This run uses the IHP SG13G2 PDK with a modified .lib file. The gates' delay, capacitance and power values were changed, so the results differ from those of the original IHP SG13G2. The other PDK files (.lef, .gds, wire RC) are unchanged.

**src/rtl/tl_channel_fifo.sv**
```systemverilog
// Multi-channel FIFO: NUM_CH independent circular buffers sharing one push port
// and one pop port, with registered read data and sticky overflow/underflow flags.
module tl_channel_fifo #(
    parameter int WIDTH        = 12,
    parameter int DEPTH        = 8,
    parameter int NUM_CH       = 4,
    parameter int ALMOST_FULL  = 6,
    parameter int ALMOST_EMPTY = 1,
    localparam int AW = $clog2(DEPTH),
    localparam int CW = $clog2(NUM_CH)
) (
    input  logic                     clk,
    input  logic                     reset,
    input  logic                     push,
    input  logic [CW-1:0]            push_ch,
    input  logic [WIDTH-1:0]         data_in,
    input  logic                     pop,
    input  logic [CW-1:0]            pop_ch,
    input  logic                     clear_err,
    output logic [WIDTH-1:0]         data_out,
    output logic                     valid_out,
    output logic [NUM_CH-1:0]        full,
    output logic [NUM_CH-1:0]        empty,
    output logic [NUM_CH-1:0]        almost_full,
    output logic [NUM_CH-1:0]        almost_empty,
    output logic [NUM_CH*(AW+1)-1:0] count,
    output logic                     overflow,
    output logic                     underflow
);

    logic [WIDTH-1:0] mem    [NUM_CH][DEPTH];
    logic [AW-1:0]    wr_ptr [NUM_CH];
    logic [AW-1:0]    rd_ptr [NUM_CH];
    logic [AW:0]      cnt    [NUM_CH];

    logic              pop_ok;
    logic              push_ok;
    logic [NUM_CH-1:0] push_hit;
    logic [NUM_CH-1:0] pop_hit;

    // A full channel still takes a push when the same channel is popped this cycle;
    // an empty channel never pops, so a same-cycle push cannot be read through.
    always_comb begin
        pop_ok  = pop && (cnt[pop_ch] != '0);
        push_ok = push && ((cnt[push_ch] != (AW+1)'(DEPTH)) || (pop_ok && (pop_ch == push_ch)));
        push_hit = '0;
        pop_hit  = '0;
        for (int unsigned i = 0; i < NUM_CH; i++) begin
            push_hit[i] = push_ok && (push_ch == CW'(i));
            pop_hit[i]  = pop_ok && (pop_ch == CW'(i));
        end
    end

    always_ff @(posedge clk) begin
        if (reset && push_ok)
            mem[push_ch][wr_ptr[push_ch]] <= data_in;
    end

    always_ff @(posedge clk) begin
        if (!reset) begin
            for (int unsigned i = 0; i < NUM_CH; i++) begin
                wr_ptr[i] <= '0;
                rd_ptr[i] <= '0;
                cnt[i]    <= '0;
            end
            data_out  <= '0;
            valid_out <= 1'b0;
            overflow  <= 1'b0;
            underflow <= 1'b0;
        end else begin
            for (int unsigned i = 0; i < NUM_CH; i++) begin
                if (push_hit[i])
                    wr_ptr[i] <= wr_ptr[i] + AW'(1);
                if (pop_hit[i])
                    rd_ptr[i] <= rd_ptr[i] + AW'(1);
                if (push_hit[i] && !pop_hit[i])
                    cnt[i] <= cnt[i] + (AW+1)'(1);
                else if (pop_hit[i] && !push_hit[i])
                    cnt[i] <= cnt[i] - (AW+1)'(1);
            end
            valid_out <= pop_ok;
            if (pop_ok)
                data_out <= mem[pop_ch][rd_ptr[pop_ch]];
            // A fresh error outranks a same-cycle clear.
            if (clear_err)
                overflow <= 1'b0;
            if (push && !push_ok)
                overflow <= 1'b1;
            if (clear_err)
                underflow <= 1'b0;
            if (pop && !pop_ok)
                underflow <= 1'b1;
        end
    end

    always_comb begin
        full         = '0;
        empty        = '0;
        almost_full  = '0;
        almost_empty = '0;
        count        = '0;
        for (int unsigned i = 0; i < NUM_CH; i++) begin
            full[i]         = (cnt[i] == (AW+1)'(DEPTH));
            empty[i]        = (cnt[i] == '0);
            almost_full[i]  = (int'(cnt[i]) >= ALMOST_FULL);
            almost_empty[i] = (int'(cnt[i]) <= ALMOST_EMPTY);
            count[i*(AW+1) +: AW+1] = cnt[i];
        end
    end

endmodule

```
**config.mk**
```make
export PLATFORM = ihp-sg13g2
export DESIGN_NAME = tl_channel_fifo
export DESIGN_NICKNAME = d
export VERILOG_FILES = /design/src/rtl/tl_channel_fifo.sv
export SDC_FILE = /design/constraint.sdc
export NUM_CORES = 1
export LEC_CHECK = 0
export BUFFER_PORTS_ARGS = -buffer_cell sg13g2_buf_1
export CELL_PAD_IN_SITES_DETAIL_PLACEMENT = 1
export CELL_PAD_IN_SITES_GLOBAL_PLACEMENT = 2
export CORE_MARGIN = 25
export CORE_UTILIZATION = 43
export DETAILED_ROUTE_END_ITERATION = 8
export LIB_FILES = /design/modified/sg13g2_stdcell_typ_1p20V_25C.lib
export PLACE_DENSITY = 0.78
export SYNTH_ARGS = -nofsm -noshare
export SYNTH_HDL_FRONTEND = slang
export SYNTH_SLANG_ARGS = --single-unit
```
**constraint.sdc**
```tcl
create_clock -name clk -period 1.5 [get_ports clk]
set_input_delay 0.225 -clock clk [delete_from_list [all_inputs] [get_ports clk]]
set_output_delay 0.225 -clock clk [all_outputs]
set_load 0.02 [all_outputs]
```
**ihp-sg13g2_excerpts/config.mk**
```make
# From ihp-sg13g2/config.mk (excerpt)
# The design's config.mk overrides what is set with ?=.
export DONT_USE_CELLS += \
sg13g2_lgcp_1 \
sg13g2_sighold \
sg13g2_slgcp_1 \
sg13g2_dfrbp_2
export CORE_MARGIN ?= 17.5
export PLACE_DENSITY ?= 0.65
export MIN_ROUTING_LAYER    ?= Metal2
export MAX_ROUTING_LAYER    ?= Metal5
```
**ihp-sg13g2_excerpts/tech.lef**
```lef
# From ihp-sg13g2/lef/sg13g2_tech.lef (excerpt)
LAYER Metal2
  TYPE ROUTING ;
  DIRECTION VERTICAL ;
  PITCH 0.48 ;
  WIDTH 0.20 ;
END Metal2
LAYER Metal3
  TYPE ROUTING ;
  DIRECTION HORIZONTAL ;
  PITCH 0.42 ;
  WIDTH 0.20 ;
END Metal3
LAYER Metal4
  TYPE ROUTING ;
  DIRECTION VERTICAL ;
  PITCH 0.48 ;
  WIDTH 0.20 ;
END Metal4
LAYER Metal5
  TYPE ROUTING ;
  DIRECTION HORIZONTAL ;
  PITCH 0.42 ;
  WIDTH 0.20 ;
END Metal5
# From ihp-sg13g2/lef/sg13g2_stdcell.lef (excerpt)
SITE CoreSite
  CLASS CORE ;
  SIZE 0.48 BY 3.78 ;
END CoreSite
```
**ihp-sg13g2_excerpts/setRC.tcl**
```tcl
# From ihp-sg13g2/setRC.tcl (excerpt)
# kohm/um and pF/um, for estimates until the routed wires are extracted.
set_layer_rc -layer Metal2 -resistance 2.53519E-03 -capacitance 1.69121E-04
set_layer_rc -layer Metal3 -resistance 1.54329E-03 -capacitance 1.82832E-04
set_layer_rc -layer Metal4 -resistance 6.31424E-04 -capacitance 1.66454E-04
set_layer_rc -layer Metal5 -resistance 6.84051E-04 -capacitance 8.57431E-05
set_wire_rc -signal -resistance 2.07259E-03 -capacitance 1.73072E-04
set_wire_rc -clock -resistance 2.48603E-03 -capacitance 1.44812E-04
```
**ihp-sg13g2_excerpts/modified/cells.lib**
```liberty
/* Modified .lib (not the original IHP SG13G2 values) */
/* An excerpt, not the whole library; the values are the modified ones that the flow read. Cells:
   for some kinds of gate, the type with the most total area after synthesis of run 1. Some cells of
   the worst setup path after synthesis of run 1 are included. Delay tables are given for some arcs
   of that path, cut to the rows and columns near its slews and loads. Of an arc's conditions, only
   those that set its delay on the path are kept. The other tables are samples, cut to their first
   index points. Other cells, attributes and tables are omitted. */
/* /design/modified/sg13g2_stdcell_typ_1p20V_25C.lib (modified) */
library (sg13g2_stdcell_typ_1p20V_25C) {
  delay_model : table_lookup;
  capacitive_load_unit (1,pf);
  leakage_power_unit : "1pW";
  time_unit : "1ns";
  voltage_unit : "1V";
  input_threshold_pct_fall : 50;
  input_threshold_pct_rise : 50;
  nom_voltage : 1.2;
  output_threshold_pct_fall : 50;
  output_threshold_pct_rise : 50;
  slew_lower_threshold_pct_fall : 20;
  slew_lower_threshold_pct_rise : 20;
  slew_upper_threshold_pct_fall : 80;
  slew_upper_threshold_pct_rise : 80;
  power_lut_template (POWER_7x7ds1) {
    variable_1 : input_transition_time;
    variable_2 : total_output_net_capacitance;
  }
  lu_table_template (TIMING_DELAY_7x7ds1) {
    variable_1 : input_net_transition;
    variable_2 : total_output_net_capacitance;
  }
  power_lut_template (passive_POWER_7x1ds1) {
    variable_1 : input_transition_time;
  }
  cell (sg13g2_a21oi_1) {
    area : 9.072;
    cell_leakage_power : 122.49;
    pin (Y) {
      direction : "output";
      function : "!((A1*A2)+B1)";
      timing () {
        related_pin : "A1";
        timing_sense : negative_unate;
        timing_type : combinational;
        cell_rise (TIMING_DELAY_7x7ds1) {
          index_1 ("0.0186, 0.0966, 0.174");
          index_2 ("0.001, 0.0234");
          values ( \
            "0.0450338, 0.171555", \
            "0.0697419, 0.202716", \
            "0.0832671, 0.228914" \
          );
        }
      }
    }
    pin (A1) {
      direction : "input";
      capacitance : 0.002381;
      rise_capacitance : 0.00235888;
      fall_capacitance : 0.00240312;
    }
    pin (A2) {
      direction : "input";
      capacitance : 0.0024091;
      rise_capacitance : 0.0024457;
      fall_capacitance : 0.0023725;
    }
    pin (B1) {
      direction : "input";
      capacitance : 0.00227385;
      rise_capacitance : 0.00232955;
      fall_capacitance : 0.00221815;
    }
  }
  cell (sg13g2_and2_1) {
    area : 9.072;
    cell_leakage_power : 154.123;
    pin (X) {
      direction : "output";
      function : "(A*B)";
    }
    pin (A) {
      direction : "input";
      capacitance : 0.0022883;
      rise_capacitance : 0.00228993;
      fall_capacitance : 0.00228667;
    }
    pin (B) {
      direction : "input";
      capacitance : 0.00228251;
      rise_capacitance : 0.00233055;
      fall_capacitance : 0.00223447;
    }
  }
  cell (sg13g2_and3_1) {
    area : 12.7008;
    pin (X) {
      direction : "output";
      function : "(A*B*C)";
      timing () {
        related_pin : "C";
        timing_sense : positive_unate;
        timing_type : combinational;
        cell_fall (TIMING_DELAY_7x7ds1) {
          index_1 ("0.0186, 0.0966");
          index_2 ("0.001, 0.0234");
          values ( \
            "0.0815673, 0.150813", \
            "0.126966, 0.19706" \
          );
        }
      }
    }
    pin (A) {
      direction : "input";
      capacitance : 0.00228215;
      rise_capacitance : 0.00227574;
      fall_capacitance : 0.00228855;
    }
    pin (B) {
      direction : "input";
      capacitance : 0.00226297;
      rise_capacitance : 0.00230088;
      fall_capacitance : 0.00222506;
    }
    pin (C) {
      direction : "input";
      capacitance : 0.00227023;
      rise_capacitance : 0.00231895;
      fall_capacitance : 0.00222151;
    }
  }
  cell (sg13g2_buf_1) {
    area : 7.2576;
    cell_leakage_power : 89.3568;
    pin (X) {
      direction : "output";
      function : "A";
      internal_power () {
        related_pin : "A";
        rise_power (POWER_7x7ds1) {
          index_1 ("0.0186, 0.0966");
          index_2 ("0.001, 0.0234, 0.039");
          values ( \
            "0.00862877, 0.00924787, 0.00923197", \
            "0.00821901, 0.00872646, 0.00884242" \
          );
        }
      }
    }
    pin (A) {
      direction : "input";
      capacitance : 0.00172018;
      rise_capacitance : 0.00174247;
      fall_capacitance : 0.00169788;
    }
  }
  cell (sg13g2_buf_8) {
    area : 23.5872;
    pin (X) {
      direction : "output";
      function : "A";
      timing () {
        related_pin : "A";
        timing_sense : positive_unate;
        timing_type : combinational;
        cell_rise (TIMING_DELAY_7x7ds1) {
          index_1 ("0.0186, 0.0966, 0.174");
          index_2 ("0.001, 0.1872");
          values ( \
            "0.0391093, 0.0900977", \
            "0.0655749, 0.117387", \
            "0.0827932, 0.135979" \
          );
        }
      }
    }
    pin (A) {
      direction : "input";
      capacitance : 0.00650999;
      rise_capacitance : 0.00661873;
      fall_capacitance : 0.00640127;
    }
  }
  cell (sg13g2_dfrbpq_1) {
    area : 48.9888;
    cell_leakage_power : 505.411;
    pin (Q) {
      direction : "output";
      function : "IQ";
      timing () {
        related_pin : "CLK";
        timing_sense : non_unate;
        timing_type : rising_edge;
        cell_fall (TIMING_DELAY_7x7ds1) {
          index_1 ("0.0186, 0.0966");
          index_2 ("0.001, 0.0234, 0.039");
          values ( \
            "0.126514, 0.171477, 0.199859", \
            "0.157353, 0.202419, 0.230914" \
          );
        }
      }
    }
    pin (CLK) {
      direction : "input";
      capacitance : 0.00288047;
      rise_capacitance : 0.00308812;
      fall_capacitance : 0.0026382;
      internal_power () {
        rise_power (passive_POWER_7x1ds1) {
          index_1 ("0.0186, 0.0966, 0.174");
          values ( \
            "0.0173435, 0.016737, 0.0167784" \
          );
        }
      }
    }
    pin (D) {
      direction : "input";
      capacitance : 0.0014764;
      rise_capacitance : 0.00146591;
      fall_capacitance : 0.00148691;
    }
    pin (RESET_B) {
      direction : "input";
      capacitance : 0.00529013;
      rise_capacitance : 0.00530045;
      fall_capacitance : 0.00528152;
    }
    ff (IQ,IQN) {
      clear : "RESET_B'";
      clocked_on : "CLK";
      next_state : "D";
    }
  }
  cell (sg13g2_inv_1) {
    area : 5.4432;
    cell_leakage_power : 61.7431;
    pin (Y) {
      direction : "output";
      function : "!(A)";
      timing () {
        related_pin : "A";
        timing_sense : negative_unate;
        timing_type : combinational;
        cell_rise (TIMING_DELAY_7x7ds1) {
          index_1 ("0.0186, 0.0966");
          index_2 ("0.001, 0.0234, 0.039");
          values ( \
            "0.0240607, 0.0993294, 0.14992", \
            "0.0466051, 0.149033, 0.20164" \
          );
        }
      }
    }
    pin (A) {
      direction : "input";
      capacitance : 0.00255203;
      rise_capacitance : 0.00259809;
      fall_capacitance : 0.00250598;
    }
  }
  cell (sg13g2_mux2_1) {
    area : 18.144;
    cell_leakage_power : 307.924;
    pin (X) {
      direction : "output";
      function : "(!S*A0)+(S*A1)";
      timing () {
        related_pin : "S";
        timing_sense : negative_unate;
        timing_type : combinational;
        when : "(A0 * !A1)";
        cell_rise (TIMING_DELAY_7x7ds1) {
          index_1 ("0.0186, 0.0966");
          index_2 ("0.001, 0.0234");
          values ( \
            "0.123651, 0.19774", \
            "0.159283, 0.233484" \
          );
        }
      }
      internal_power () {
        related_pin : "S";
        rise_power (POWER_7x7ds1) {
          index_1 ("0.0186, 0.0966, 0.174");
          index_2 ("0.001, 0.0234, 0.039");
          values ( \
            "0.00853216, 0.00888993, 0.00891578", \
            "0.0084463, 0.00878593, 0.00884082", \
            "0.00841698, 0.00869005, 0.00874795" \
          );
        }
      }
    }
    pin (A0) {
      direction : "input";
      capacitance : 0.00269713;
      rise_capacitance : 0.00273832;
      fall_capacitance : 0.00265594;
    }
    pin (A1) {
      direction : "input";
      capacitance : 0.00279807;
      rise_capacitance : 0.00283909;
      fall_capacitance : 0.00275705;
    }
    pin (S) {
      direction : "input";
      capacitance : 0.0048988;
      rise_capacitance : 0.00494369;
      fall_capacitance : 0.00485391;
    }
  }
  cell (sg13g2_mux4_1) {
    area : 38.1024;
    pin (X) {
      direction : "output";
      function : "(A0*(!S0*!S1))+(A1*(S0*!S1))+(A2*(!S0*S1))+(A3*(S0*S1))";
      timing () {
        related_pin : "A2";
        timing_sense : positive_unate;
        timing_type : combinational;
        cell_rise (TIMING_DELAY_7x7ds1) {
          index_1 ("0.0966, 0.174");
          index_2 ("0.001, 0.0234");
          values ( \
            "0.188734, 0.275093", \
            "0.21901, 0.306451" \
          );
        }
      }
    }
    pin (A0) {
      direction : "input";
      capacitance : 0.00269893;
      rise_capacitance : 0.0027411;
      fall_capacitance : 0.00265675;
    }
    pin (A1) {
      direction : "input";
      capacitance : 0.00267695;
      rise_capacitance : 0.00271653;
      fall_capacitance : 0.00263737;
    }
    pin (A2) {
      direction : "input";
      capacitance : 0.00269762;
      rise_capacitance : 0.00273812;
      fall_capacitance : 0.00265712;
    }
    pin (A3) {
      direction : "input";
      capacitance : 0.00275753;
      rise_capacitance : 0.00279689;
      fall_capacitance : 0.00271815;
    }
    pin (S0) {
      direction : "input";
      capacitance : 0.00800132;
      rise_capacitance : 0.00953574;
      fall_capacitance : 0.00646689;
    }
    pin (S1) {
      direction : "input";
      capacitance : 0.00486751;
      rise_capacitance : 0.0049211;
      fall_capacitance : 0.00481392;
    }
  }
  cell (sg13g2_nand3_1) {
    area : 9.072;
    cell_leakage_power : 73.2352;
    pin (Y) {
      direction : "output";
      function : "!(A*B*C)";
      timing () {
        related_pin : "A";
        timing_sense : negative_unate;
        timing_type : combinational;
        cell_rise (TIMING_DELAY_7x7ds1) {
          index_1 ("0.0186, 0.0966");
          index_2 ("0.001, 0.0234");
          values ( \
            "0.0276681, 0.0965382", \
            "0.0532377, 0.142957" \
          );
        }
      }
    }
    pin (A) {
      direction : "input";
      capacitance : 0.00213103;
      rise_capacitance : 0.00215765;
      fall_capacitance : 0.00210441;
    }
    pin (B) {
      direction : "input";
      capacitance : 0.00222702;
      rise_capacitance : 0.00230503;
      fall_capacitance : 0.00214901;
    }
    pin (C) {
      direction : "input";
      capacitance : 0.00220459;
      rise_capacitance : 0.00229419;
      fall_capacitance : 0.00211499;
    }
  }
  cell (sg13g2_nor2_1) {
    area : 7.2576;
    cell_leakage_power : 53.9003;
    pin (Y) {
      direction : "output";
      function : "!(A+B)";
    }
    pin (A) {
      direction : "input";
      capacitance : 0.00282783;
      rise_capacitance : 0.00280133;
      fall_capacitance : 0.00285434;
    }
    pin (B) {
      direction : "input";
      capacitance : 0.00271473;
      rise_capacitance : 0.00278328;
      fall_capacitance : 0.00264617;
    }
  }
  cell (sg13g2_nor4_2) {
    area : 21.7728;
    pin (Y) {
      direction : "output";
      function : "!(A+B+C+D)";
      timing () {
        related_pin : "A";
        timing_sense : negative_unate;
        timing_type : combinational;
        cell_rise (TIMING_DELAY_7x7ds1) {
          index_1 ("0.0186, 0.0966");
          index_2 ("0.001, 0.0468, 0.078");
          values ( \
            "0.0778428, 0.27028, 0.399346", \
            "0.095662, 0.288484, 0.418013" \
          );
        }
      }
    }
    pin (A) {
      direction : "input";
      capacitance : 0.00535576;
      rise_capacitance : 0.00529389;
      fall_capacitance : 0.00541762;
    }
    pin (B) {
      direction : "input";
      capacitance : 0.00531696;
      rise_capacitance : 0.00530082;
      fall_capacitance : 0.00533309;
    }
    pin (C) {
      direction : "input";
      capacitance : 0.00527502;
      rise_capacitance : 0.00530114;
      fall_capacitance : 0.00524889;
    }
    pin (D) {
      direction : "input";
      capacitance : 0.00514659;
      rise_capacitance : 0.00531837;
      fall_capacitance : 0.00497481;
    }
  }
  cell (sg13g2_o21ai_1) {
    area : 9.072;
    cell_leakage_power : 174.763;
    pin (Y) {
      direction : "output";
      function : "!((A1+A2)*B1)";
      timing () {
        related_pin : "A1";
        timing_sense : negative_unate;
        timing_type : combinational;
        cell_rise (TIMING_DELAY_7x7ds1) {
          index_1 ("0.0186, 0.0966");
          index_2 ("0.001, 0.0234, 0.039");
          values ( \
            "0.0755309, 0.252699, 0.374012", \
            "0.107744, 0.289316, 0.410949" \
          );
        }
      }
    }
    pin (A1) {
      direction : "input";
      capacitance : 0.00357384;
      rise_capacitance : 0.00367203;
      fall_capacitance : 0.00347566;
    }
    pin (A2) {
      direction : "input";
      capacitance : 0.00354104;
      rise_capacitance : 0.00373919;
      fall_capacitance : 0.00334288;
    }
    pin (B1) {
      direction : "input";
      capacitance : 0.00340221;
      rise_capacitance : 0.0034976;
      fall_capacitance : 0.00330682;
    }
  }
  cell (sg13g2_or2_1) {
    area : 9.072;
    cell_leakage_power : 85.0223;
    pin (X) {
      direction : "output";
      function : "(A+B)";
    }
    pin (A) {
      direction : "input";
      capacitance : 0.00212313;
      rise_capacitance : 0.002115;
      fall_capacitance : 0.00213124;
    }
    pin (B) {
      direction : "input";
      capacitance : 0.00197552;
      rise_capacitance : 0.00202011;
      fall_capacitance : 0.00193093;
    }
  }
  cell (sg13g2_or3_1) {
    area : 12.7008;
    pin (X) {
      direction : "output";
      function : "(A+B+C)";
      timing () {
        related_pin : "A";
        timing_sense : positive_unate;
        timing_type : combinational;
        cell_fall (TIMING_DELAY_7x7ds1) {
          index_1 ("0.0186, 0.0966");
          index_2 ("0.001, 0.0234");
          values ( \
            "0.11302, 0.176723", \
            "0.135977, 0.199811" \
          );
        }
      }
    }
    pin (A) {
      direction : "input";
      capacitance : 0.00223104;
      rise_capacitance : 0.00224014;
      fall_capacitance : 0.00222195;
    }
    pin (B) {
      direction : "input";
      capacitance : 0.00217376;
      rise_capacitance : 0.00220537;
      fall_capacitance : 0.00214216;
    }
    pin (C) {
      direction : "input";
      capacitance : 0.00206665;
      rise_capacitance : 0.00214948;
      fall_capacitance : 0.00198383;
    }
  }
  cell (sg13g2_tiehi) {
    area : 7.2576;
    cell_leakage_power : 42.9689;
    pin (L_HI) {
      direction : "output";
      function : "1";
    }
  }
  cell (sg13g2_xnor2_1) {
    area : 14.5152;
    cell_leakage_power : 179.186;
    pin (Y) {
      direction : "output";
      function : "!(A^B)";
      timing () {
        related_pin : "A";
        timing_sense : non_unate;
        timing_type : combinational;
        cell_rise (TIMING_DELAY_7x7ds1) {
          index_1 ("0.0186, 0.0966, 0.174");
          index_2 ("0.001, 0.0234");
          values ( \
            "0.0337256, 0.115577", \
            "0.0508014, 0.135521", \
            "0.0614093, 0.152748" \
          );
        }
      }
    }
    pin (A) {
      direction : "input";
      capacitance : 0.00618397;
      rise_capacitance : 0.00622048;
      fall_capacitance : 0.00614746;
    }
    pin (B) {
      direction : "input";
      capacitance : 0.00559714;
      rise_capacitance : 0.00562057;
      fall_capacitance : 0.00557371;
    }
  }
}
```
The following results are with the modified .lib, not the original.
# The excerpt's cells in the synthesized netlist of run 1
[synth_cells_by_type]
columns = ["lib_cell", "n", "total_area_um2"]
rows = [
  ["dfrbpq_1", 439, 21506.1],
  ["mux2_1", 393, 7130.6],
  ["mux4_1", 127, 4839.0],
  ["buf_1", 95, 689.5],
  ["buf_8", 23, 542.5],
  ["xnor2_1", 24, 348.4],
  ["and2_1", 36, 326.6],
  ["nor2_1", 44, 319.3],
  ["a21oi_1", 30, 272.2],
  ["o21ai_1", 20, 181.4],
  ["nand3_1", 17, 154.2],
  ["nor4_2", 5, 108.9],
  ["and3_1", 5, 63.5],
  ["inv_1", 11, 59.9],
  ["or2_1", 6, 54.4],
  ["or3_1", 2, 25.4],
  ["tiehi", 1, 7.3],
  ["other types (18)", 191, 2409.3],
  ["all cells", 1469, 39038.4],
]

# Cell delays on the worst setup path before layout of run 1
# No wires, ideal clock.
[synth_launch]
path_kind = "register to register"
launch_clock_arrival_ns = 0.0000
[synth_path_arcs]
columns = ["lib_cell", "arc", "edge_in_out", "input_slew_ns", "fanout", "load_pF", "cell_delay_ns", "out_arrival_ns"]
rows = [
  ["dfrbpq_1", "CLK->Q", "rise->fall", 0.0000, 2, 0.0327, 0.1811, 0.1811],
  ["buf_16", "A->X", "fall->fall", 0.0873, 9, 0.0262, 0.0702, 0.2513],
  ["nor4_2", "A->Y", "fall->rise", 0.0162, 2, 0.0227, 0.1686, 0.4199],
  ["mux4_1", "A2->X", "rise->rise", 0.1737, 1, 0.0066, 0.2408, 0.6608],
  ["buf_8", "A->X", "rise->rise", 0.0538, 9, 0.0263, 0.0580, 0.7188],
  ["nor2_2", "A->Y", "rise->fall", 0.0197, 2, 0.0051, 0.0203, 0.7390],
  ["or3_1", "A->X", "fall->fall", 0.0143, 1, 0.0064, 0.1271, 0.8662],
  ["buf_8", "A->X", "fall->fall", 0.0378, 5, 0.0117, 0.0532, 0.9193],
  ["and3_1", "C->X", "fall->fall", 0.0145, 1, 0.0064, 0.0959, 1.0152],
  ["buf_8", "A->X", "fall->fall", 0.0381, 8, 0.0182, 0.0549, 1.0701],
  ["and2_1", "B->X", "fall->fall", 0.0162, 1, 0.0027, 0.0762, 1.1463],
  ["buf_4", "A->X", "fall->fall", 0.0238, 4, 0.0273, 0.0582, 1.2046],
  ["buf_16", "A->X", "fall->fall", 0.0250, 10, 0.0457, 0.0519, 1.2564],
  ["mux2_1", "S->X", "fall->rise", 0.0173, 1, 0.0015, 0.1246, 1.3810],
]
[synth_capture]
arrival_ns = 1.3810
required_time_ns = 1.4022
path_slack_ns = 0.0212

The following results are with the modified .lib, not the original.
==> impl_metrics.env, run 1 <==
export IMPL_status="completed"
export IMPL_clk_latency_ns=0.18
export IMPL_wirelength_um=76800
export IMPL_report_final_slew_viol_count=0
export IMPL_holdPathStages=2
export IMPL_cts_root_buf="buf_16"
export IMPL_period_needed_ns=1.41
export IMPL_postSynthAreaPerCell_um2=26.6
export IMPL_switching_share_pct=10.7
export IMPL_ys_seq_elements=439
export IMPL_numCtsBuffers=64
export IMPL_rows=79
export IMPL_setup_viol=0
export IMPL_worst_pin_slew_ns=0.218
export IMPL_cp_endpoint="cnt[0][1]"
export IMPL_wl_metal2_um=40900
export IMPL_clk_pin_slew_ns=0.02
export IMPL_highest_layer="Metal5"
export IMPL_netlist_instances=1469
export IMPL_gp_congestion=0.506
export IMPL_crit_required_ns=1.58
export IMPL_drc=0
export IMPL_antenna_found_initial=0
export IMPL_dpl_hpwl_um=59400
export IMPL_first_pass_iters=4
export IMPL_cap_violations=0
export IMPL_reg2reg_to="cnt[0][1]"
export IMPL_fin_worst_skew_ns=0.00693
export IMPL_area_delta_synth_final_pct=18.8
export IMPL_final_area_um2=46400
export IMPL_r2r_slack_ns=0.09
export IMPL_nets=2206
export IMPL_grt_pass1_wl_um=114000
export IMPL_crit_path_start="cnt[0][2]"
export IMPL_yosys_area_top_type_share_pct=55.1
export IMPL_cts_buffer_depth=3
export IMPL_min_path_type="reg -> reg"
export IMPL_cts_tree="done"
export IMPL_synth_area_leaders="dfrbpq_1 (55%), mux2_1 (18%), mux4_1 (12%), buf_1 (1.8%), buf_8 (1.4%)"
export IMPL_nWellTaps=0
export IMPL_placed_area_um2=42800
export IMPL_die_area_um2=123000
export IMPL_layout_drive_gt1_share_pct=11.4
export IMPL_diodes=0
export IMPL_p_per_area_nw_per_um2=899
export IMPL_wl_per_cell_um=35.2
export IMPL_finalPower_mw=41.7
export IMPL_ir_drop_mv=8.52
export IMPL_ys_types=35
export IMPL_endpoint_kind="flop"
export IMPL_whs_ns=0.248
export IMPL_yosysSeqAreaShare_pct=55.1
export IMPL_reg2reg_depth=11
export IMPL_synthFlopType="dfrbpq_1"
export IMPL_avgViaCountPerCell=5.88
export IMPL_crit_type="reg -> reg"
export IMPL_drv_fanout=0
export IMPL_worst_endpoint_arrival_ns=1.49
export IMPL_core_area_um2=89700
export IMPL_portBuffers=67
export IMPL_start_util_pct=43.5
export IMPL_r2r_start="cnt[0][2]"
export IMPL_fmax_mhz=708
export IMPL_die_h_um=351
export IMPL_hold_violations=0
export IMPL_yosysWarnings=1
export IMPL_antenna_left=0
export IMPL_drtIter0Drc=498
export IMPL_ioPinCount=68
export IMPL_dieWidth_um=351
export IMPL_seqPwrFrac_pct=63.9
export IMPL_wl_metal3_um=35100
export IMPL_internal_power_mw=37.2
export IMPL_cts_max_level=3
export IMPL_vias=12900
export IMPL_synth_area_um2=39000
export IMPL_cp_max_fo=7
export IMPL_rsz0062_at_grt="yes"
export IMPL_metal4_wirelength_um=804
export IMPL_worstSetupStartpointType="flop"
export IMPL_grt_overflow=0
export IMPL_p_comb_share_pct=5.3
export IMPL_grt_pass1_vias=14400
export IMPL_numClockSinks=439
export IMPL_switchingPower_mw=4.47
export IMPL_grtUsageTotal_pct=8.11
export IMPL_p_leak_nw=2240
export IMPL_min_period_over_period_pct=94.2
export IMPL_clkPwrFrac_pct=30.7
export IMPL_relSlewSlack_pct=91.3
export IMPL_grt_max_degree=9
export IMPL_yosys_area_top_type="dfrbpq_1"
-- stage by stage --
step,setup TNS [ns],instances,utilization [%],setup slack [ns]
4_1_cts,0,2177,51.2,0.00183
5_1_grt,-0.173,2185,51.7,-0.0193
2_1_floorplan,0,1907,-,0.0212
3_3_place_gp,-37.62,2107,47.7,-0.341
6_report,0,2185,51.7,0.0876
3_5_place_dp,-43.25,2107,47.7,-0.363
-- state kept, by name (all words and copies together) (netlist names) --
signal / cells
cnt: 16
mem: 384
wr_ptr: 12
overflow: 1
valid_out: 1
rd_ptr: 12
underflow: 1
data_out: 12
-- power by group through the flow --
stage / Combinational [mW] / Sequential, mW / Clock (mW)
after detailed placement: 2.12 / 26.8 / 0
after global routing: 2.42 / 26.7 / 13.3
after floorplan: 1.60 / 26.7 / 0
after CTS: 2.15 / 26.7 / 12.9
final: 2.22 / 26.7 / 12.8
after global placement: 2.09 / 26.8 / 0
-- layout make-up --
type                    instances  area [um2]
inverters                      11        59.9
tie cells                     439        3190
flip-flops and latches        439       21500
repair buffers                414        3670
fillers                      5322       43300
multi-input cells             816       15000
clock buffers                  66        2960
-- layer usage --
metal	up-vias	track usage (%)
Metal3	86	13.4
Metal5	-	0
Metal1	6755	-
Metal4	2	0.0241
Metal2	6007	19.7
-- worst max-delay path, cell delays in order, from the launching register on --
cell and delay [ns]:
dfrbpq_2 0.15, buf_8 0.05, nor3_2 0.09, mux2_1 0.13
o21ai_1 0.09, buf_2 0.06, or3_1 0.14, buf_2 0.06
buf_1 0.10, a21o_1 0.12, o21ai_1 0.12, mux2_1 0.20
-- cells by family (layout without fill, tap and decap cells) --
kind of cell / after synthesis / in the layout / share of synthesized area, %
AOI/OAI and AO/OA: 64 / 64 / 1.59
xor gates and xnor gates: 32 / 32 / 1.19
buffers and inverters: 213 / 491 / 6.65
DFF: 439 / 439 / 55.1
muxes: 520 / 520 / 30.7
other: 1 / 439 / 0.0186
and+or+nand+nor: 200 / 200 / 4.80
-- cell usage after synthesis, types with 2 or more instances --
cell	instances
a21oi_1	30
a22oi_1	7
mux2_1	393
and3_1	5
nand4_1	5
nor4_2	5
nor4_1	2
buf_8	23
and2_1	36
nor2_1	44
nand2b_1	11
dfrbpq_1	439
o21ai_1	20
nand2_2	8
buf_4	33
buf_16	10
xor2_1	8
inv_1	11
nand3_1	17
or3_1	2
nor3_2	4
mux4_1	127
a21o_1	6
nor3_1	16
nand3b_1	5
buf_1	95
buf_2	41
nor2b_1	15
nand2_1	17
or2_1	6
xnor2_1	24
-- worst min path at each step --
| stage | endpoint | slack (ns) | from |
|---|---|---|---|
| global placement | wr_ptr[3][2] | 0.24 | wr_ptr[3][2] |
| floorplan | wr_ptr[3][2] | 0.22 | wr_ptr[3][2] |
| global route | underflow | 0.22 | clear_err |
| detailed placement | wr_ptr[3][1] | 0.25 | wr_ptr[3][1] |
| CTS | underflow | 0.21 | clear_err |
| finish | rd_ptr[0][2] | 0.25 | rd_ptr[0][2] |
-- placed cells by master (no fill, tap or decap), types with 11 or more instances in the layout --
| cell type | n |
|---|---|
| buf_8 | 18 |
| inv_1 | 11 |
| a21oi_1 | 30 |
| nor2b_1 | 15 |
| buf_2 | 109 |
| mux4_1 | 127 |
| o21ai_1 | 20 |
| mux2_1 | 393 |
| dfrbpq_1 | 433 |
| xnor2_1 | 24 |
| and2_1 | 33 |
| buf_4 | 19 |
| nor2_1 | 44 |
| nand2_1 | 17 |
| tiehi | 439 |
| buf_1 | 268 |
| nand3_1 | 17 |
| nor3_1 | 13 |
| buf_16 | 66 |
-- what timing repair did --
action	CTS	global route
hold buffers	0	0
endpoints found under the setup margin	238	290
resized for setup	17	72
pin swaps	1	4
setup buffers	4	8
Note: power is estimated with default switching activity, not from simulation.
==> run 2, diff against run 1 <==
- CORE_MARGIN: 25 -> 18
The following results are with the modified .lib, not the original.
==> impl_metrics.env, run 2 (synthesized netlist as in run 1, its figures left out) <==
export IMPL_rows=79
export IMPL_die_h_um=337
export IMPL_r2r_slack_ns=0.07
export IMPL_dieWidth_um=337
export IMPL_portBuffers=67
export IMPL_antenna_left=0
export IMPL_area_delta_synth_final_pct=19.1
export IMPL_p_per_area_nw_per_um2=896
export IMPL_status="completed"
export IMPL_nWellTaps=0
export IMPL_hold_violations=0
export IMPL_crit_slowest_cell="mux4_1"
export IMPL_relSlewSlack_pct=88.6
export IMPL_crit_required_ns=1.58
export IMPL_reg2reg_to="cnt[0][1]"
export IMPL_cts_tree="done"
export IMPL_fmax_mhz=700
export IMPL_wl_per_cell_um=34.8
export IMPL_final_cell_mix="tiehi (439), dfrbpq_1 (435), mux2_1 (393)"
export IMPL_tns_ns=0
export IMPL_min_period_over_period_pct=95.2
export IMPL_fin_worst_skew_ns=0.00697
export IMPL_ioPinCount=68
export IMPL_clk_latency_ns=0.18
export IMPL_worst_endpoint_arrival_ns=1.51
export IMPL_min_path_type="reg -> reg"
export IMPL_crit_top_cell="buf_2"
export IMPL_fin_ws_ns=0.0713
export IMPL_worst_pin_slew_ns=0.286
export IMPL_numClockSinks=439
export IMPL_largest_register_ffs=384
export IMPL_cts_buffer_depth=3
export IMPL_period_needed_ns=1.43
export IMPL_grt_overflow=0
export IMPL_dpl_hpwl_um=59400
export IMPL_nets=2220
export IMPL_crit_buf_inv=4
export IMPL_report_final_slew_viol_count=0
export IMPL_place_inst=2122
export IMPL_hp_start="wr_ptr[3][2]"
export IMPL_setup_viol=0
export IMPL_cts_max_level=3
export IMPL_path_cells="nor4_2, mux4_1, buf_2, nor2_2, or3_1, buf_8, buf_1, buf_2, a21o_1, o21ai_1, mux2_1"
export IMPL_drv_fanout=0
export IMPL_cts_root_buf="buf_16"
export IMPL_pre_cts_ws_ns=-0.101
export IMPL_ctsHoldBuffers=0
export IMPL_drtIter0Drc=432
export IMPL_whs_endpoint="wr_ptr[3][2]"
export IMPL_core_area_um2=89900
export IMPL_drc=0
export IMPL_endpoint_kind="flop"
export IMPL_finalPower_mw=41.7
export IMPL_gp_congestion=0.465
export IMPL_grt_pass1_vias=14400
export IMPL_worstSetupStartpointType="flop"
export IMPL_wirelength_um=76600
export IMPL_fin_cells=2199
export IMPL_antenna_found_initial=0
export IMPL_grtUsageTotal_pct=8.78
export IMPL_final_common_cell="tiehi"
export IMPL_cpLargestDelayFamily="multiplexers"
export IMPL_crit_type="reg -> reg"
export IMPL_r2r_start="cnt[3][1]"
export IMPL_cap_violations=0
export IMPL_die_area_um2=114000
export IMPL_grt_max_degree=9
export IMPL_ir_drop_mv=31.2
export IMPL_numCtsBuffers=64
export IMPL_holdPathStages=2
export IMPL_start_util_pct=43.4
export IMPL_grt_pass1_wl_um=114000
export IMPL_first_pass_iters=4
export IMPL_layout_drive_gt1_share_pct=11.7
export IMPL_cpPeakStageDelay_ns=0.21
export IMPL_cp_max_fo=7
export IMPL_reg2reg_depth=11
export IMPL_clk_pin_slew_ns=0.02
export IMPL_p_leak_nw=2240
export IMPL_rsz0062_at_grt="yes"
export IMPL_vias=12800
export IMPL_diodes=0
export IMPL_avgViaCountPerCell=5.82
## run 2: what timing repair did
item / 4_1_cts / 5_1_grt
resized for setup: 16 / 86
setup buffers: 3 / 9
endpoints found under the setup margin: 181 / 333
pin swaps: 0 / 3
## run 2: cell type report
class / instances / area, um2
Tie cell: 439 / 3190
Inverter: 11 / 59.9
Timing Repair Buffer: 428 / 3790
Clock buffer: 66 / 2960
Fill cell: 5318 / 43400
Multi-Input combinational cell: 816 / 15000
Sequential cell: 439 / 21500
## run 2: worst reg2reg max path: stages, from the launching register on
cell	delay [ns]
dfrbpq_2	0.15
nor4_2	0.14
mux4_1	0.21
buf_2	0.07
nor2_2	0.03
or3_1	0.14
buf_8	0.06
buf_1	0.06
buf_2	0.07
a21o_1	0.11
o21ai_1	0.11
mux2_1	0.19
## run 2: worst max path at each step
stage	startpoint	endpoint	depth (start not counted)
final	cnt[3][1]	cnt[0][1]	11
after global routing	cnt[0][1]	mem[0][59]	12
after detailed placement	pop_ch[1]	mem[2][82]	9
after CTS	cnt[2][0]	mem[0][1]	13
after global placement	pop_ch[1]	mem[2][82]	9
after floorplan	cnt[1][0]	mem[2][50]	13
## run 2: power by group
group	switching, mW	total (mW)	internal [mW]
Sequential	0.257	26.7	26.4
Clock	3.24	12.8	9.58
Combinational	0.997	2.19	1.19
Total	4.49	41.7	37.2
## run 2: layer usage
metal / up-vias / routed length (um) / track usage [%]
Metal3: 66 / 34000 / 14.3
Metal1: 6773 / - / -
Metal4: 2 / 498 / 0
Metal2: 5956 / 42100 / 21.5
Metal5: - / 4 / 0
## run 2: through the flow
step                util [%]  hold slack [ns]  area, um2
floorplan                  -            0.222      42200
global placement        47.8            0.237      42900
detailed placement      47.8            0.237      42900
CTS                     51.2            0.216      46000
global route            51.7            0.240      46500
finish                  51.7            0.244      46500
==> run 3, diff against run 2 <==
- clock period: 1.5 -> 1.2 ns (I/O delays scaled with it)
The following results are with the modified .lib, not the original.
==> impl_metrics.env, run 3 (synthesized netlist as in run 1, its figures left out) <==
export IMPL_status="finished, violations left"
export IMPL_violations="negative setup slack"
export IMPL_fmax_mhz=675
export IMPL_dieWidth_um=337
export IMPL_avgViaCountPerCell=5.80
export IMPL_nWellTaps=0
export IMPL_start_util_pct=43.4
export IMPL_grt_overflow=0
export IMPL_wl_metal2_um=42600
export IMPL_dpl_hpwl_um=59000
export IMPL_relSlewSlack_pct=92.6
export IMPL_vias=13100
export IMPL_final_area_um2=48000
export IMPL_wl_per_cell_um=34.9
export IMPL_cts_buffer_depth=3
export IMPL_wl_metal3_um=35300
export IMPL_report_final_slew_viol_count=0
export IMPL_wirelength_um=78800
export IMPL_fill_cells=5266
export IMPL_cap_violations=0
export IMPL_finalPower_mw=52.2
export IMPL_die_h_um=337
export IMPL_numCtsBuffers=64
export IMPL_min_path_type="in -> reg"
export IMPL_ctsHoldBuffers=0
export IMPL_grt_pass1_vias=14800
export IMPL_drtIter0Drc=494
export IMPL_drv_fanout=0
export IMPL_grtUsageTotal_pct=9.01
export IMPL_antenna_left=0
export IMPL_placed_area_um2=43100
export IMPL_ioPinCount=68
export IMPL_r2r_start="cnt[2][0]"
export IMPL_largest_register_ffs=384
export IMPL_metal4_wirelength_um=871
export IMPL_fin_ws_ns=-0.282
export IMPL_core_area_um2=89900
export IMPL_p_per_area_nw_per_um2=1090
export IMPL_min_period_over_period_pct=123
export IMPL_hold_violations=0
export IMPL_die_area_um2=114000
export IMPL_grt_pass1_wl_um=117000
export IMPL_seq_area_um2=21500
export IMPL_endpoint_kind="flop"
export IMPL_crit_path_start="cnt[2][0]"
export IMPL_cts_tree="done"
export IMPL_clk_latency_ns=0.18
export IMPL_portBuffers=67
export IMPL_crit_type="reg -> reg"
export IMPL_multi_input_area_um2=15100
export IMPL_worst_endpoint_arrival_ns=1.56
export IMPL_worstSetupStartpointType="flop"
export IMPL_grt_max_degree=9
export IMPL_final_cell_mix="tiehi (439), dfrbpq_1 (424), mux2_1 (393)"
export IMPL_utilization_pct=53.4
export IMPL_p_leak_nw=2200
export IMPL_pre_cts_ws_ns=-0.466
export IMPL_final_common_cell="tiehi"
export IMPL_nets=2282
export IMPL_fin_worst_skew_ns=0.00479
export IMPL_rows=79
export IMPL_cts_max_level=3
export IMPL_period_needed_ns=1.48
export IMPL_antenna_found_initial=0
export IMPL_gp_congestion=0.465
export IMPL_setup_viol=418
export IMPL_clk_pin_slew_ns=0.02
export IMPL_crit_required_ns=1.28
export IMPL_hp_start="clear_err"
export IMPL_cp_max_fo=7
export IMPL_diodes=0
export IMPL_area_delta_synth_final_pct=22.9
export IMPL_cts_root_buf="buf_16"
export IMPL_ir_drop_mv=23.9
export IMPL_worst_pin_slew_ns=0.185
export IMPL_first_pass_iters=5
export IMPL_layout_drive_gt1_share_pct=14.1
export IMPL_numClockSinks=439
export IMPL_drc=0
export IMPL_rsz0062_at_grt="yes"
## run 3: changes by cell type in the layout (fill, tap and decap cells not counted), moves of 15 or more
cell | before | now
and2_2 | 2 | 17
and2_1 | 34 | 19
buf_4 | 24 | 4
buf_1 | 270 | 304
buf_2 | 116 | 100
buf_8 | 19 | 80
## run 3: cell type report
type                    count  share of cell area [%]
inverters                  11                   0.125
repair buffers            490                    10.8
multi-input cells         816                    31.4
clock buffers              66                    6.18
tie cells                 439                    6.64
flip-flops and latches    439                    44.9
## run 3: metrics by stage
step / setup TNS, ns / cells / hold slack (ns)
final: -81.26 / 2261 / 0.210
after global routing: -113.83 / 2261 / 0.187
after CTS: -79.09 / 2246 / 0.164
after detailed placement: -136.27 / 2142 / 0.241
after global placement: -132.39 / 2142 / 0.238
after floorplan: -58.01 / 1907 / 0.222
## run 3: final timing paths
path                                     end  slack (ns)  depth (start not counted)
worst min-delay path                overflow        0.21                          4
worst max register to register     mem[2][2]       -0.28                         12
worst min register to register  wr_ptr[3][1]        0.25                          2
worst max-delay path               mem[2][2]       -0.28                         12
## run 3: report_power, final
part / switching, mW / total [mW] / internal [mW]
clock network: 4.02 / 16.0 / 12.0
logic: 1.27 / 2.82 / 1.55
registers: 0.323 / 33.3 / 33.0
## run 3: repair_timing
action	CTS	global route
pin swaps	18	8
endpoints found under the setup margin	419	432
gates cloned	0	0
gates resized for setup	203	42
setup buffers	40	19
## run 3: critical path, cell delays in order, from the launching register on
cell	delay (ns)
dfrbpq_2	0.16
nor4_2	0.03
buf_2	0.05
mux4_1	0.23
nor2_2	0.06
or3_1	0.10
buf_8	0.06
nand3_1	0.17
buf_2	0.12
nand2b_2	0.14
buf_2	0.07
buf_8	0.06
mux2_1	0.14
## run 3: metal layers
| metal | vias to the layer above | GRT usage [%] | part of all wire, % |
|---|---|---|---|
| Metal5 | - | 0 | 0.014 |
| Metal2 | 6069 | 21.8 | 54 |
| Metal3 | 119 | 14.8 | 45 |
| Metal1 | 6909 | - | - |
| Metal4 | 6 | 0 | 1.1 |
